<file path="config.mk">
export PLATFORM = ihp-sg13g2
export DESIGN_NAME = sar_search_flat
export DESIGN_NICKNAME = d
export VERILOG_FILES = /design/src/rtl/sar_search_if.sv /design/src/rtl/sar_search.sv /design/src/flat_wrapper.sv
export SDC_FILE = /design/constraint.sdc
export NUM_CORES = 1
export LEC_CHECK = 0
export BUFFER_PORTS_ARGS = -buffer_cell sg13g2_buf_2
export CAP_MARGIN = 0
export CORE_UTILIZATION = 49
export CTS_CLUSTER_SIZE = 8
export DETAILED_ROUTE_END_ITERATION = 16
export PLACE_DENSITY_LB_ADDON = 0.2
export SLEW_MARGIN = 15
export SYNTH_ARGS = -nofsm -noshare
export SYNTH_HDL_FRONTEND = slang
export SYNTH_SLANG_ARGS = --single-unit
export TNS_END_PERCENT = 1
</file>
<file path="constraint.sdc">
create_clock -name clk -period 1.1 [get_ports clk]
set_clock_uncertainty 0.2 [all_clocks]
set_input_delay 0.165 -clock clk [delete_from_list [all_inputs] [get_ports clk]]
set_output_delay 0.165 -clock clk [all_outputs]
set_load 0.1 [all_outputs]
</file>
<file path="src/rtl/sar_search_if.sv">
// Handshake/bus bundle between the SAR search controller and its comparator/requester.
// master: the search controller. slave: the side that requests searches and answers trials.
interface sar_search_if #(
  parameter int unsigned WIDTH = 8
);
  logic             start;
  logic             ge_in;
  logic [WIDTH-1:0] trial;
  logic             busy;
  logic             done;
  logic [WIDTH-1:0] result;

  modport master (
    input  start,
    input  ge_in,
    output trial,
    output busy,
    output done,
    output result
  );

  modport slave (
    output start,
    output ge_in,
    input  trial,
    input  busy,
    input  done,
    input  result
  );
endinterface

</file>
<file path="src/rtl/sar_search.sv">
// Successive-approximation search controller driving a magnitude comparator.
// Builds, MSB first, the largest code for which the comparator reports target >= trial.
// Optional macro SAR_SETTLE_EN inserts a SETTLE state after every trial update so each
// trial is held for two cycles and the decision is taken on the second.
module sar_search #(
  parameter int unsigned WIDTH = 8
) (
  input  logic        clk,
  input  logic        rst,
  sar_search_if.master bus
);

`ifdef SAR_SETTLE_EN
  typedef enum logic [1:0] {StIdle, StTry, StSettle, StDone} state_t;
  localparam state_t StAfterUpdate = StSettle;
`else
  typedef enum logic [1:0] {StIdle, StTry, StDone} state_t;
  localparam state_t StAfterUpdate = StTry;
`endif

  localparam logic [WIDTH-1:0] MsbOnly = {1'b1, {(WIDTH-1){1'b0}}};

  state_t           state_q, state_d;
  // Bit under test kept one-hot, so stepping down is a shift rather than a decrement.
  logic [WIDTH-1:0] bit_q, bit_d;
  logic [WIDTH-1:0] trial_q, trial_d;
  logic [WIDTH-1:0] result_q, result_d;
  logic             busy_q, busy_d;
  logic             done_q, done_d;
  logic [WIDTH-1:0] kept;

  assign bus.trial  = trial_q;
  assign bus.busy   = busy_q;
  assign bus.done   = done_q;
  assign bus.result = result_q;

  // State register.
  always_ff @(posedge clk) begin
    if (rst) begin
      state_q <= StIdle;
    end else begin
      state_q <= state_d;
    end
  end

  // Next-state logic.
  always_comb begin
    state_d = state_q;
    case (state_q)
      StIdle: begin
        if (bus.start) begin
          state_d = StAfterUpdate;
        end
      end
`ifdef SAR_SETTLE_EN
      StSettle: state_d = StTry;
`endif
      StTry:  state_d = bit_q[0] ? StDone : StAfterUpdate;
      StDone: state_d = StIdle;
      default: state_d = StIdle;
    endcase
  end

  // Next values of trial code, bit pointer and the registered outputs.
  always_comb begin
    trial_d  = trial_q;
    bit_d    = bit_q;
    result_d = result_q;
    busy_d   = busy_q;
    done_d   = done_q;
    // Trial with the current bit resolved: dropped when the target is below the trial.
    kept     = bus.ge_in ? trial_q : (trial_q & ~bit_q);
    case (state_q)
      StIdle: begin
        if (bus.start) begin
          trial_d = MsbOnly;
          bit_d   = MsbOnly;
          busy_d  = 1'b1;
          done_d  = 1'b0;
        end
      end
      StTry: begin
        // On the last bit the shifted pointer is zero, so trial simply keeps the final code.
        trial_d = kept | (bit_q >> 1);
        bit_d   = bit_q >> 1;
        if (bit_q[0]) begin
          result_d = kept;
          busy_d   = 1'b0;
          done_d   = 1'b1;
        end
      end
      StDone: begin
        done_d = 1'b0;
      end
      default: ;
    endcase
  end

  // Datapath and output registers.
  always_ff @(posedge clk) begin
    if (rst) begin
      trial_q  <= '0;
      bit_q    <= '0;
      result_q <= '0;
      busy_q   <= 1'b0;
      done_q   <= 1'b0;
    end else begin
      trial_q  <= trial_d;
      bit_q    <= bit_d;
      result_q <= result_d;
      busy_q   <= busy_d;
      done_q   <= done_d;
    end
  end

endmodule

</file>
<file path="src/flat_wrapper.sv">
// flat-port wrapper written by rule: the top's interface ports become plain ports
module sar_search_flat 
#(
  parameter int unsigned WIDTH = 8
)
  (clk, rst, bus_start, bus_ge_in, bus_trial, bus_busy, bus_done, bus_result);
  sar_search_if #(.WIDTH(WIDTH)) bus_i ();
  input  logic clk;
  input  logic rst;
  input wire logic [$bits(bus_i.start)-1:0] bus_start;
  input wire logic [$bits(bus_i.ge_in)-1:0] bus_ge_in;
  output wire logic [$bits(bus_i.trial)-1:0] bus_trial;
  output wire logic [$bits(bus_i.busy)-1:0] bus_busy;
  output wire logic [$bits(bus_i.done)-1:0] bus_done;
  output wire logic [$bits(bus_i.result)-1:0] bus_result;
  assign bus_i.start = bus_start;
  assign bus_i.ge_in = bus_ge_in;
  assign bus_trial = bus_i.trial;
  assign bus_busy = bus_i.busy;
  assign bus_done = bus_i.done;
  assign bus_result = bus_i.result;
  sar_search #(.WIDTH(WIDTH)) u_core (.clk(clk), .rst(rst), .bus(bus_i));
endmodule
</file>
==> results of run 1 <==
logic make-up after synthesis:
group,after synthesis,share of synthesized area (%)
compound gates,45,18.9
buf+inv,16,6.04
flops,28,60.9
mux,1,0.805
other cells,1,0.322
simple gates,36,13.0
layout make-up:
type | instances | area [um2] | area share [%]
inverter | 11 | 59.9 | 2.20
tie | 28 | 203 | 7.47
timing repair buffer | 33 | 298 | 10.9
clock buffer | 5 | 45.4 | 1.67
multi-input combinational | 82 | 740 | 27.2
sequential | 28 | 1370 | 50.5
flip-flops by register name, indices dropped and copies added (netlist names):
name,count
u_core.bit_q,8
u_core.bus.result,8
u_core.bus.trial,8
u_core.state_q,2
u_core.bus.busy,1
u_core.bus.done,1
final timing paths:
| path | depth (start not counted) | slack (ns) | startpoint | endpoint |
|---|---|---|---|---|
| setup / recovery | 4 | 0.05 | rst | u_core.bus.trial[5] |
| hold / removal | 2 | 0.10 | u_core.bus.result[2] | u_core.bus.result[2] |
| setup reg to reg | 4 | 0.07 | u_core.state_q[0] | u_core.bus.trial[6] |
| hold reg to reg | 2 | 0.10 | u_core.bus.result[2] | u_core.bus.result[2] |
Yosys cell counts (all sizes together):
master / count / share of area (%)
a22oi: 8 / 3.9
dfrbpq: 28 / 61
a21oi: 17 / 6.8
inv: 11 / 2.7
mux2: 1 / 0.81
nor2b: 3 / 1.5
tiehi: 1 / 0.32
buf: 5 / 3.4
a21o: 1 / 0.56
nand2: 17 / 5.6
and2: 1 / 0.40
nor2: 10 / 3.2
nand2b: 1 / 0.64
nand3: 2 / 0.81
nor3: 2 / 0.81
o21ai: 19 / 7.6
layout by cell type, fill, tap and decap left out:
master / netlist / layout
sg13g2_nor3_1: 2 / 2
sg13g2_mux2_1: 1 / 1
sg13g2_nand2b_2: 1 / 1
sg13g2_buf_1: 2 / 9
sg13g2_nand2_2: 1 / 1
sg13g2_a22oi_1: 8 / 8
sg13g2_inv_1: 11 / 11
sg13g2_dfrbpq_2: 0 / 1
sg13g2_dlygate4sd3_1: 0 / 2
sg13g2_o21ai_1: 19 / 19
sg13g2_nor2b_1: 1 / 1
sg13g2_nand2_1: 16 / 16
sg13g2_nor2b_2: 2 / 2
sg13g2_and2_2: 0 / 1
sg13g2_buf_2: 0 / 27
sg13g2_dfrbpq_1: 28 / 27
sg13g2_nor2_1: 10 / 10
sg13g2_a21oi_1: 17 / 17
sg13g2_tiehi: 1 / 28
sg13g2_a21o_1: 1 / 1
sg13g2_nand3_1: 2 / 2
layer usage:
metal	up-vias	share of wire, %	routed length [um]	global-route usage (%)
Metal3	20	44	1620	8.15
Metal2	448	54	2000	13.9
Metal1	545	-	-	-
Metal5	-	0	0	0
Metal4	0	2.8	106	0
power groups by stage:
stage | clock network [mW] | registers, mW | logic [mW]
2_1_floorplan | 0 | 1.44 | 0.0559
3_3_place_gp | 0 | 1.41 | 0.0974
3_5_place_dp | 0 | 1.42 | 0.0990
4_1_cts | 0.295 | 1.38 | 0.103
5_1_grt | 0.329 | 1.38 | 0.117
6_report | 0.286 | 1.39 | 0.106
worst max-delay path, cell delays in order:
cell and delay [ns]:
sg13g2_dlygate4sd3_1 0.36, sg13g2_buf_2 0.11, sg13g2_nand2b_2 0.17, sg13g2_o21ai_1 0.12
what timing repair did:
item                                    CTS  global route
gates resized for setup                   1             1
pin swaps                                 0             4
hold endpoints to repair                  3             0
hold buffers                              2             0
endpoints found under the setup margin    3            22
setup buffers                             0             1
==> impl_summary.md, run 1 <==
Run status
The flow ran to the end, and the final reports show no timing, DRC or antenna violations.

CTS
The clock drives 28 sinks. At the later pin of the worst-skew pair, clock insertion delay measures 0.21 ns. The TritonCTS clock tree is done.

The H-tree generated during clock tree synthesis spans 2 levels. The clock transition time at the flip-flop clock pins of the worst setup and hold paths is 0.07 ns. In this run the clock root is driven by a sg13g2_buf_2. In this run, CTS created clock tree buffers numbering 5.

The clock passes through at most 2 buffers.

Setup path
The critical-path maximum fanout is 7. The signal arrival time at the worst endpoint is 0.93 ns. The class of the most critical setup path is in -> reg.

STA classifies the critical path endpoint as a flip-flop. The element type at the critical path start is an input port. At the worst endpoint, the required time is 0.98 ns.

Power
The clock group share of total power is 16.1%. The fraction of power spent switching nets is 15.7%. The part of the power in combinational logic is 6.0%. Summed over all nets, the switching power comes to 0.279 mW. IR analysis of the VDD net gives a maximum drop of 0.00573 V. Power spread over the standard cell area amounts to 654 nW/um2.

The part of the total power dissipated in sequential elements is 78.0%. Internal power comes to 1.50 mW. The leakage power summed over all cells is 110 nW.

The post-route total power is 1.78 mW.

Logic synthesis
Counting every instance in the synthesized netlist gives 127. For this run, the number of Yosys warnings is 1. After synthesis the netlist holds a flip-flop and latch count of 28. Of the synthesized area, sequential elements account for 60.9%. A synthesized cell averages 17.7 um2. The unique cell type count in the Yosys netlist is 20. In this run the cell area of the synthesized design comes to 2250 um2.

Timing
Setup repair after global routing could not meet its margin everywhere. The number of max-fanout violations in the final report is 0. The count of endpoints failing setup in the final report is 0. The final hold violation count came to 0. The maximum clock rate is 954 MHz. Across all setup checks in the final design, the least slack found is 0.0515 ns. The number of pins with negative max-slew slack in the final report was 0. The worst-margin pin slew is 0.216 ns. In the finished design, the share of the clock period the worst path needs comes to 95.3%. The worst path needs 1.05 ns of the cycle, external delays included. The worst slew slack as a fraction of its limit is 91.4%. The tightest hold path in the finished design has a slack of 0.103 ns. The aggregate negative setup slack is 0 ns.

Placed design
The cell area after placement is 2630 um2. Input and output buffers added on the ports amount to 21. At the end of routability-driven placement, the weighted congestion stood at 0.454. Before CTS, the worst setup slack after placement is -0.00920 ns. The HPWL after detailed placement is 2.96 mm.

In this run, placement finished with an instance count of 179.

Detailed routing
The routed layout has 1,013 vias. For this run, the detailed router's first-pass iteration total came to 4. After detailed routing, the average wire length per cell comes to 19.9 um.

The total length of routed wires is 3.72 mm. The average vias per placed instance is 5.42. The remaining routing DRC violations is 0. The detailed router finished its first iteration with 60 violations. The remaining number of nets flagged by the antenna check after routing is 0.

Cells and area
The count of filler cells inserted in the layout is 227. The synthesis-to-layout area growth is 20.7%. The number of antenna repair diodes is 0. The non-filler instance count after layout is 187. Once layout is complete, the utilization of the core stands at 63.0%. After routing the design area is 2720 um2. In the final layout, the share of cells above drive strength 1 is 17.6%. The final net count is 193.

Global routing
The total overflow left after global routing is 0. The pin count of the biggest net entering global routing is 9. The via count of the first global-routing pass is 1,076. Global routing consumed, over all layers together, 5.32% of the routing resources. The number of antenna violations at the first check in global routing came to 0.

The first global-routing pass estimated 6.26 mm of wire.

Floorplan
The number of I/O pins is 22. During tapcell insertion the tool placed 0 well taps. The die width is 103 um.

The floorplan step set the die height to 103 um. The floorplan has 17 rows. The floorplan die area is 10,600 um2.

The area of the placeable core is 4320 um2. The initial utilization of the core area, before any placement, comes to 52.2%.

Flow run
The max-cap check violation count is 0.

Min path
The type of the most critical hold path is reg -> reg.
Note: power is estimated with default switching activity, not from simulation.
==> run 2, diff against run 1 <==
- CELL_PAD_IN_SITES_DETAIL_PLACEMENT: not set -> 0
- CELL_PAD_IN_SITES_GLOBAL_PLACEMENT: not set -> 2
- CORE_UTILIZATION: 49 -> 33
==> impl_summary.md, run 2 (synthesized netlist as in run 1, its figures left out) <==
Setup path
The critical-path maximum fanout is 7 (unchanged). By startpoint and endpoint, the worst setup path is classified as in -> reg. The required time of the critical path is 0.97 ns (about the same). The worst setup path is launched from an input port. The signal arrival time at the worst endpoint is 0.91 ns (-0.02 ns). The endpoint type of the worst setup path is a flip-flop.

CTS
The total number of clock tree sinks is 28 (unchanged). The insertion delay of the later-clocked pin in the worst-skew pair came to 0.20 ns (about the same). The number of buffers inserted during clock tree synthesis came to 5 (unchanged). The depth of the CTS H-tree came to 2 (unchanged). The clock transition time at the flip-flop clock pins of the worst setup and hold paths is 0.05 ns (-0.02 ns). The post-CTS setup buffer count is 0 (unchanged). The tree is rooted in a sg13g2_buf_4. The maximum buffer depth of the clock tree is 2 (unchanged). TritonCTS built the clock tree.

Floorplan
The die boundary height is 118 um (+14%). The count of standard-cell rows came to 21 (+4). The initial cell density of the core was 34.6% (-18 points). The die width is 118 um (+14%). The area of the placeable core came to 6520 um2 (+51%). The number of I/O pins was 22 (unchanged). The count of inserted tapcells is 0 (unchanged). The floorplan die area came to 13,800 um2 (+31%).

Global routing
The leftover overflow at the end of global routing is 0 (unchanged). The pin count of the biggest net entering global routing was 9 (unchanged). The combined global-route utilization of all metal layers was 4.14% (-1.2 points).

The via count of the first global-routing pass is 1,044 (-3.0%). The wire length of the first global-routing pass came to 6.29 mm (+0.58%). The number of antenna violations at the first check in global routing is 0 (unchanged).

Detailed routing
The total length of routed wires is 3.90 mm (+4.8%). The initial detailed-routing violation count is 74 (+23%). The remaining number of nets flagged by the antenna check after routing came to 0 (unchanged).

The count of TritonRoute iterations in the first routing pass is 3 (-1). The via count is 986 (-2.7%). The average vias per placed instance is 5.33 (-1.6%). The detailed-route wire length per cell came to 21.1 um (+5.9%). The remaining routing DRC violations came to 0 (unchanged).

Cells and area
The most common cell after layout, fill and taps aside is sg13g2_tiehi. The synthesis-to-layout area growth is 22.0%. The final net count is 191 (-1.0%).

Leaving out fill and tap cells, the most frequent cells in the layout are sg13g2_tiehi (28), sg13g2_dfrbpq_1 (27), sg13g2_buf_2 (23), sg13g2_o21ai_1 (19), sg13g2_a21oi_1 (17). The number of antenna repair diodes was 0 (unchanged). The design area is 2750 um2 (+1.1%). The fraction of layout cells with a size suffix above 1 is 19.5% (+1.8 points).

Placed design
The routability-driven placement congestion ratio is 0.439 (-3.4%). The cell area after placement came to 2630 um2 (-0.14%). The number of input and output port buffers inserted was 21 (unchanged).

The HPWL after detailed placement was 2.98 mm (+0.83%). The worst setup slack after placement is 0.00584 ns (+0.0150 ns).

Timing
The maximum clock rate is 953 MHz (-0.10%). The setup slack after layout is 0.0504 ns (-0.00105 ns). The worst slew slack as a fraction of its limit is 91.3% (-0.093 points). The aggregate negative setup slack is 0 ns (unchanged).

The count of endpoints failing setup in the final report was 0 (unchanged). The number of pins with negative max-slew slack in the final report is 0 (unchanged). The worst-margin pin slew is 0.218 ns (+0.00234 ns). The post-layout minimum cycle time came to 1.05 ns (+0.00105 ns).

Setup repair after global routing left no endpoint under its margin. The post-route clock period utilization was 95.4% (+0.096 points). The final hold violation count came to 0 (unchanged). The number of max-fanout violations in the final report was 0 (unchanged).

Run status
The flow ran to the end, and the final reports show no timing, DRC or antenna violations.

Power
The maximum VDD drop is 0.00496 V (-13%). The leakage power summed over all cells was 242 nW (+120%). The total power density per cell area came to 683 nW/um2 (+4.5%).

Flow run
The max-cap check violation count came to 0 (unchanged).

Min path
The type of the most critical hold path is in -> reg.
==> run 2: changes by cell type in the layout (fill, tap and decap cells not counted), sizes merged <==
cell and delta:
buf -2
==> run 2: cell type report <==
cell class | count | area, um2
Timing Repair Buffer | 31 | 299
Multi-Input combinational cell | 82 | 740
Fill cell | 429 | 3770
Inverter | 11 | 59.9
Clock buffer | 5 | 72.6
Sequential cell | 28 | 1370
Tie cell | 28 | 203
==> run 2: repair_timing <==
action | in CTS | in global routing
endpoints found under the hold margin | 2 | 0
hold buffers | 2 | 0
pin swaps | 0 | 0
resized for setup | 1 | 4
endpoints found under the setup margin | 2 | 18
==> run 2: report_power, final <==
part,switching [mW],internal [mW],total (mW)
registers,0.00829,1.39,1.40
clock network,0.205,0.168,0.374
logic,0.0769,0.0301,0.107
==> run 2: routing by layer <==
| layer | GRT usage (%) | wire (um) | share of wire (%) |
|---|---|---|---|
| Metal5 | 0 | 0 | 0 |
| Metal4 | 0 | 33 | 0.85 |
| Metal3 | 6.58 | 1790 | 46 |
| Metal2 | 10.5 | 2080 | 53 |
==> run 2: path summary, 6_finish.rpt <==
path	startpoint	endpoint	slack, ns	depth (start not counted)
min reg2reg	u_core.bus.result[1]	u_core.bus.result[1]	0.10	2
max	rst	u_core.bus.trial[3]	0.05	4
max reg2reg	u_core.state_q[0]	u_core.bit_q[1]	0.06	5
min	bus_start	u_core.state_q[0]	0.06	4
==> run 2: worst max-delay path: stages <==
cell and delay [ns]:
sg13g2_dlygate4sd3_1 0.36, sg13g2_buf_4 0.09, sg13g2_nand2b_2 0.18, sg13g2_o21ai_1 0.12
==> run 2: metrics by stage <==
stage / hold slack [ns] / cells / power (mW) / utilization [%]
floorplan: 0.0237 / 154 / 1.50 / -
global placement: 0.0812 / 178 / 1.51 / 40.3
detailed placement: 0.0871 / 178 / 1.51 / 40.3
CTS: 0.0603 / 185 / 1.89 / 42.0
global route: 0.0734 / 185 / 1.93 / 42.2
finish: 0.0623 / 185 / 1.88 / 42.2
==> run 3, diff against run 2 <==
- GPL_TIMING_DRIVEN: not set -> 0
- PLACE_DENSITY_LB_ADDON: 0.2 -> 0.25
==> impl_summary.md, run 3 (synthesized netlist as in run 1, its figures left out) <==
Timing
The worst-margin pin slew came to 0.216 ns (-0.00186 ns). The number of pins with negative max-slew slack in the final report is 0 (unchanged). The worst slew slack as a fraction of its limit is 91.4% (about the same). The post-layout minimum cycle time is 1.09 ns (+0.0358 ns).

The final hold slack came to 0.0334 ns (-0.0289 ns). The count of endpoints failing setup in the final report is 0 (unchanged). Setup repair after global routing could not meet its margin everywhere. The post-route clock period utilization is 98.7% (+3.3 points). The maximum clock rate is 921 MHz (-3.3%). The number of max-fanout violations in the final report is 0 (unchanged).

The final hold violation count came to 0 (unchanged). The setup slack after layout is 0.0146 ns (-0.0358 ns).

Placed design
The worst setup slack after placement is -0.222 ns (-0.228 ns). The HPWL after detailed placement is 3.14 mm (+5.3%). The number of input and output port buffers inserted is 21 (unchanged). The routability-driven placement congestion ratio was 0.438 (-0.11%).

Detailed routing
The via count came to 1,025 (+4.0%). The average vias per placed instance was 5.39 (+1.2%). The detailed-route wire length per cell was 21.8 um (+3.4%). The initial detailed-routing violation count is 54 (-27%). The count of TritonRoute iterations in the first routing pass was 4 (+1). The remaining number of nets flagged by the antenna check after routing is 0 (unchanged). The remaining routing DRC violations is 0 (unchanged). The total length of routed wires is 4.14 mm (+6.2%).

Setup path
STA classifies the critical path endpoint as a flip-flop. The critical-path maximum fanout came to 7 (unchanged). The critical path goes through buf_2 -> inv_4 -> a21o_1 -> buf_8 -> nand2b_2 -> o21ai_1. The signal arrival time at the worst endpoint was 0.95 ns (+0.04 ns). The cell with the largest stage delay on the worst path is sg13g2_dfrbpq_2. In this run the critical register-to-register path is launched from u_core.state_q[0].

The setup slack of the most critical reg-to-reg path was 0.01 ns (-0.05 ns). The highest cell delay on the worst timing path is 0.19 ns (-0.17 ns). The worst-case reg-to-reg path depth is 6 (+1). STA classifies the critical path startpoint as a flip-flop.

The kind of cell with the highest combined delay along the critical path is compound AO/OA/AOI/OAI gates. The capture instance of the worst register-to-register path is u_core.bus.trial[3]. The required time of the critical path is 0.96 ns (about the same). The worst setup path is of the reg -> reg kind. The worst path buffer plus inverter count is 3 (+1).

Min path
The capture endpoint of the worst hold path is u_core.bus.result[1]. The type of the most critical hold path is in -> reg. The number of instances on the worst hold path is 3 (-1). The launch point of the worst hold path is rst.

Cells and area
The fraction of layout cells with a size suffix above 1 is 20.5% (+1.1 points). The library cell used most frequently in the layout, excluding fill and tap cells, is sg13g2_tiehi. The area used by multi-input combinational logic is 738 um2 (-0.25%). The final net count is 196 (+2.6%). The count of filler cells inserted in the layout is 422 (-1.6%). The number of antenna repair diodes came to 0 (unchanged).

Relative to the synthesized area, the layout overhead comes to 25.7%. The top cell types in the final layout, fill and taps aside, are sg13g2_tiehi (28), sg13g2_dfrbpq_1 (26), sg13g2_buf_2 (23), sg13g2_o21ai_1 (19), sg13g2_a21oi_1 (17). The combined flip-flop and latch cell area came to 1380 um2 (+0.13%).

CTS
The maximum buffer depth of the clock tree was 2 (unchanged). The depth of the CTS H-tree is 2 (unchanged). The clock transition time at the flip-flop clock pins of the worst setup and hold paths was 0.05 ns (about the same).

The insertion delay of the later-clocked pin in the worst-skew pair came to 0.20 ns (about the same). The library cell used as clock root buffer is sg13g2_buf_4. The total number of clock tree sinks is 28 (unchanged).

The number of buffers inserted during clock tree synthesis came to 5 (unchanged). The TritonCTS clock tree is done.

Global routing
The wire length of the first global-routing pass is 6.72 mm (+6.9%). The leftover overflow at the end of global routing is 0 (unchanged). The pin count of the biggest net entering global routing came to 9 (unchanged). The via count of the first global-routing pass was 1,106 (+5.9%). The combined global-route utilization of all metal layers came to 4.40% (+0.26 points). The number of antenna violations at the first check in global routing is 0 (unchanged).

Floorplan
The area of the placeable core came to 6520 um2 (unchanged). The floorplan die area is 13,800 um2 (unchanged). The die width is 118 um (unchanged). The count of standard-cell rows is 21 (unchanged). The count of inserted tapcells is 0 (unchanged). The number of I/O pins is 22 (unchanged). The initial cell density of the core is 34.6% (unchanged). The die boundary height is 118 um (unchanged).

Power
The leakage power summed over all cells is 239 nW (-1.1%). The total power density per cell area was 670 nW/um2 (-1.9%). The maximum VDD drop is 0.00272 V (-45%).

Flow run
The max-cap check violation count is 0 (unchanged).

Run status
The run finished with clean final reports.
[run 3: worst register-to-register path: stages (launching register included)]
cell and delay (ns):
sg13g2_dfrbpq_2 0.19, sg13g2_buf_2 0.09, sg13g2_inv_4 0.04, sg13g2_a21o_1 0.11, sg13g2_buf_8 0.08, sg13g2_nand2b_2 0.12
sg13g2_o21ai_1 0.12
[run 3: stage by stage]
step                util [%]  setup TNS, ns  instance area [um2]  total power [mW]  cells
floorplan                  -              0                 2450              1.50    154
global placement        40.5       -0.00593                 2640              1.52    175
detailed placement      41.0          -2.98                 2670              1.53    179
CTS                     43.7        -0.0736                 2850              1.92    190
global route            43.5         -0.332                 2830              1.95    190
finish                  43.5              0                 2830              1.90    190
[run 3: where the power goes]
group	switching, mW	internal, mW
clock network	0.209	0.168
logic	0.0832	0.0403
registers	0.00769	1.39
[run 3: how the worst max path moves through the flow]
| stage | start | to | cells after the start |
|---|---|---|---|
| after floorplan | u_core.bus.trial[6] | u_core.bus.result[6] | 4 |
| after global placement | u_core.state_q[0] | u_core.bus.trial[4] | 5 |
| after detailed placement | u_core.state_q[0] | u_core.bus.result[4] | 7 |
| after CTS | u_core.state_q[0] | u_core.bus.trial[3] | 6 |
| after global routing | u_core.state_q[0] | u_core.bus.trial[3] | 6 |
| final | u_core.state_q[0] | u_core.bus.trial[3] | 6 |
[run 3: what timing repair did]
item                                    in CTS  in global routing
endpoints found under the setup margin      16                 19
pin swaps                                    1                  6
gates resized for setup                      9                  4
hold buffers                                 2                  0
setup buffers                                4                  1
cloned                                       0                  0
endpoints found under the hold margin        2                  0
[run 3: layout make-up]
type	instances	area share (%)
flip-flops and latches	28	48.6
multi-input cells	82	26.1
repair buffers	31	10.3
tie cells	28	7.17
plain buffers	5	3.01
clock buffers	5	2.56
inverters	11	2.31
[run 3: layer usage]
layer	part of all wire [%]	up-vias	routed length [um]	global-route usage, %
Metal4	0.99	0	41	0
Metal2	52	459	2160	10.5
Metal5	0	-	0	0
Metal1	-	553	-	-
Metal3	47	13	1940	7.48
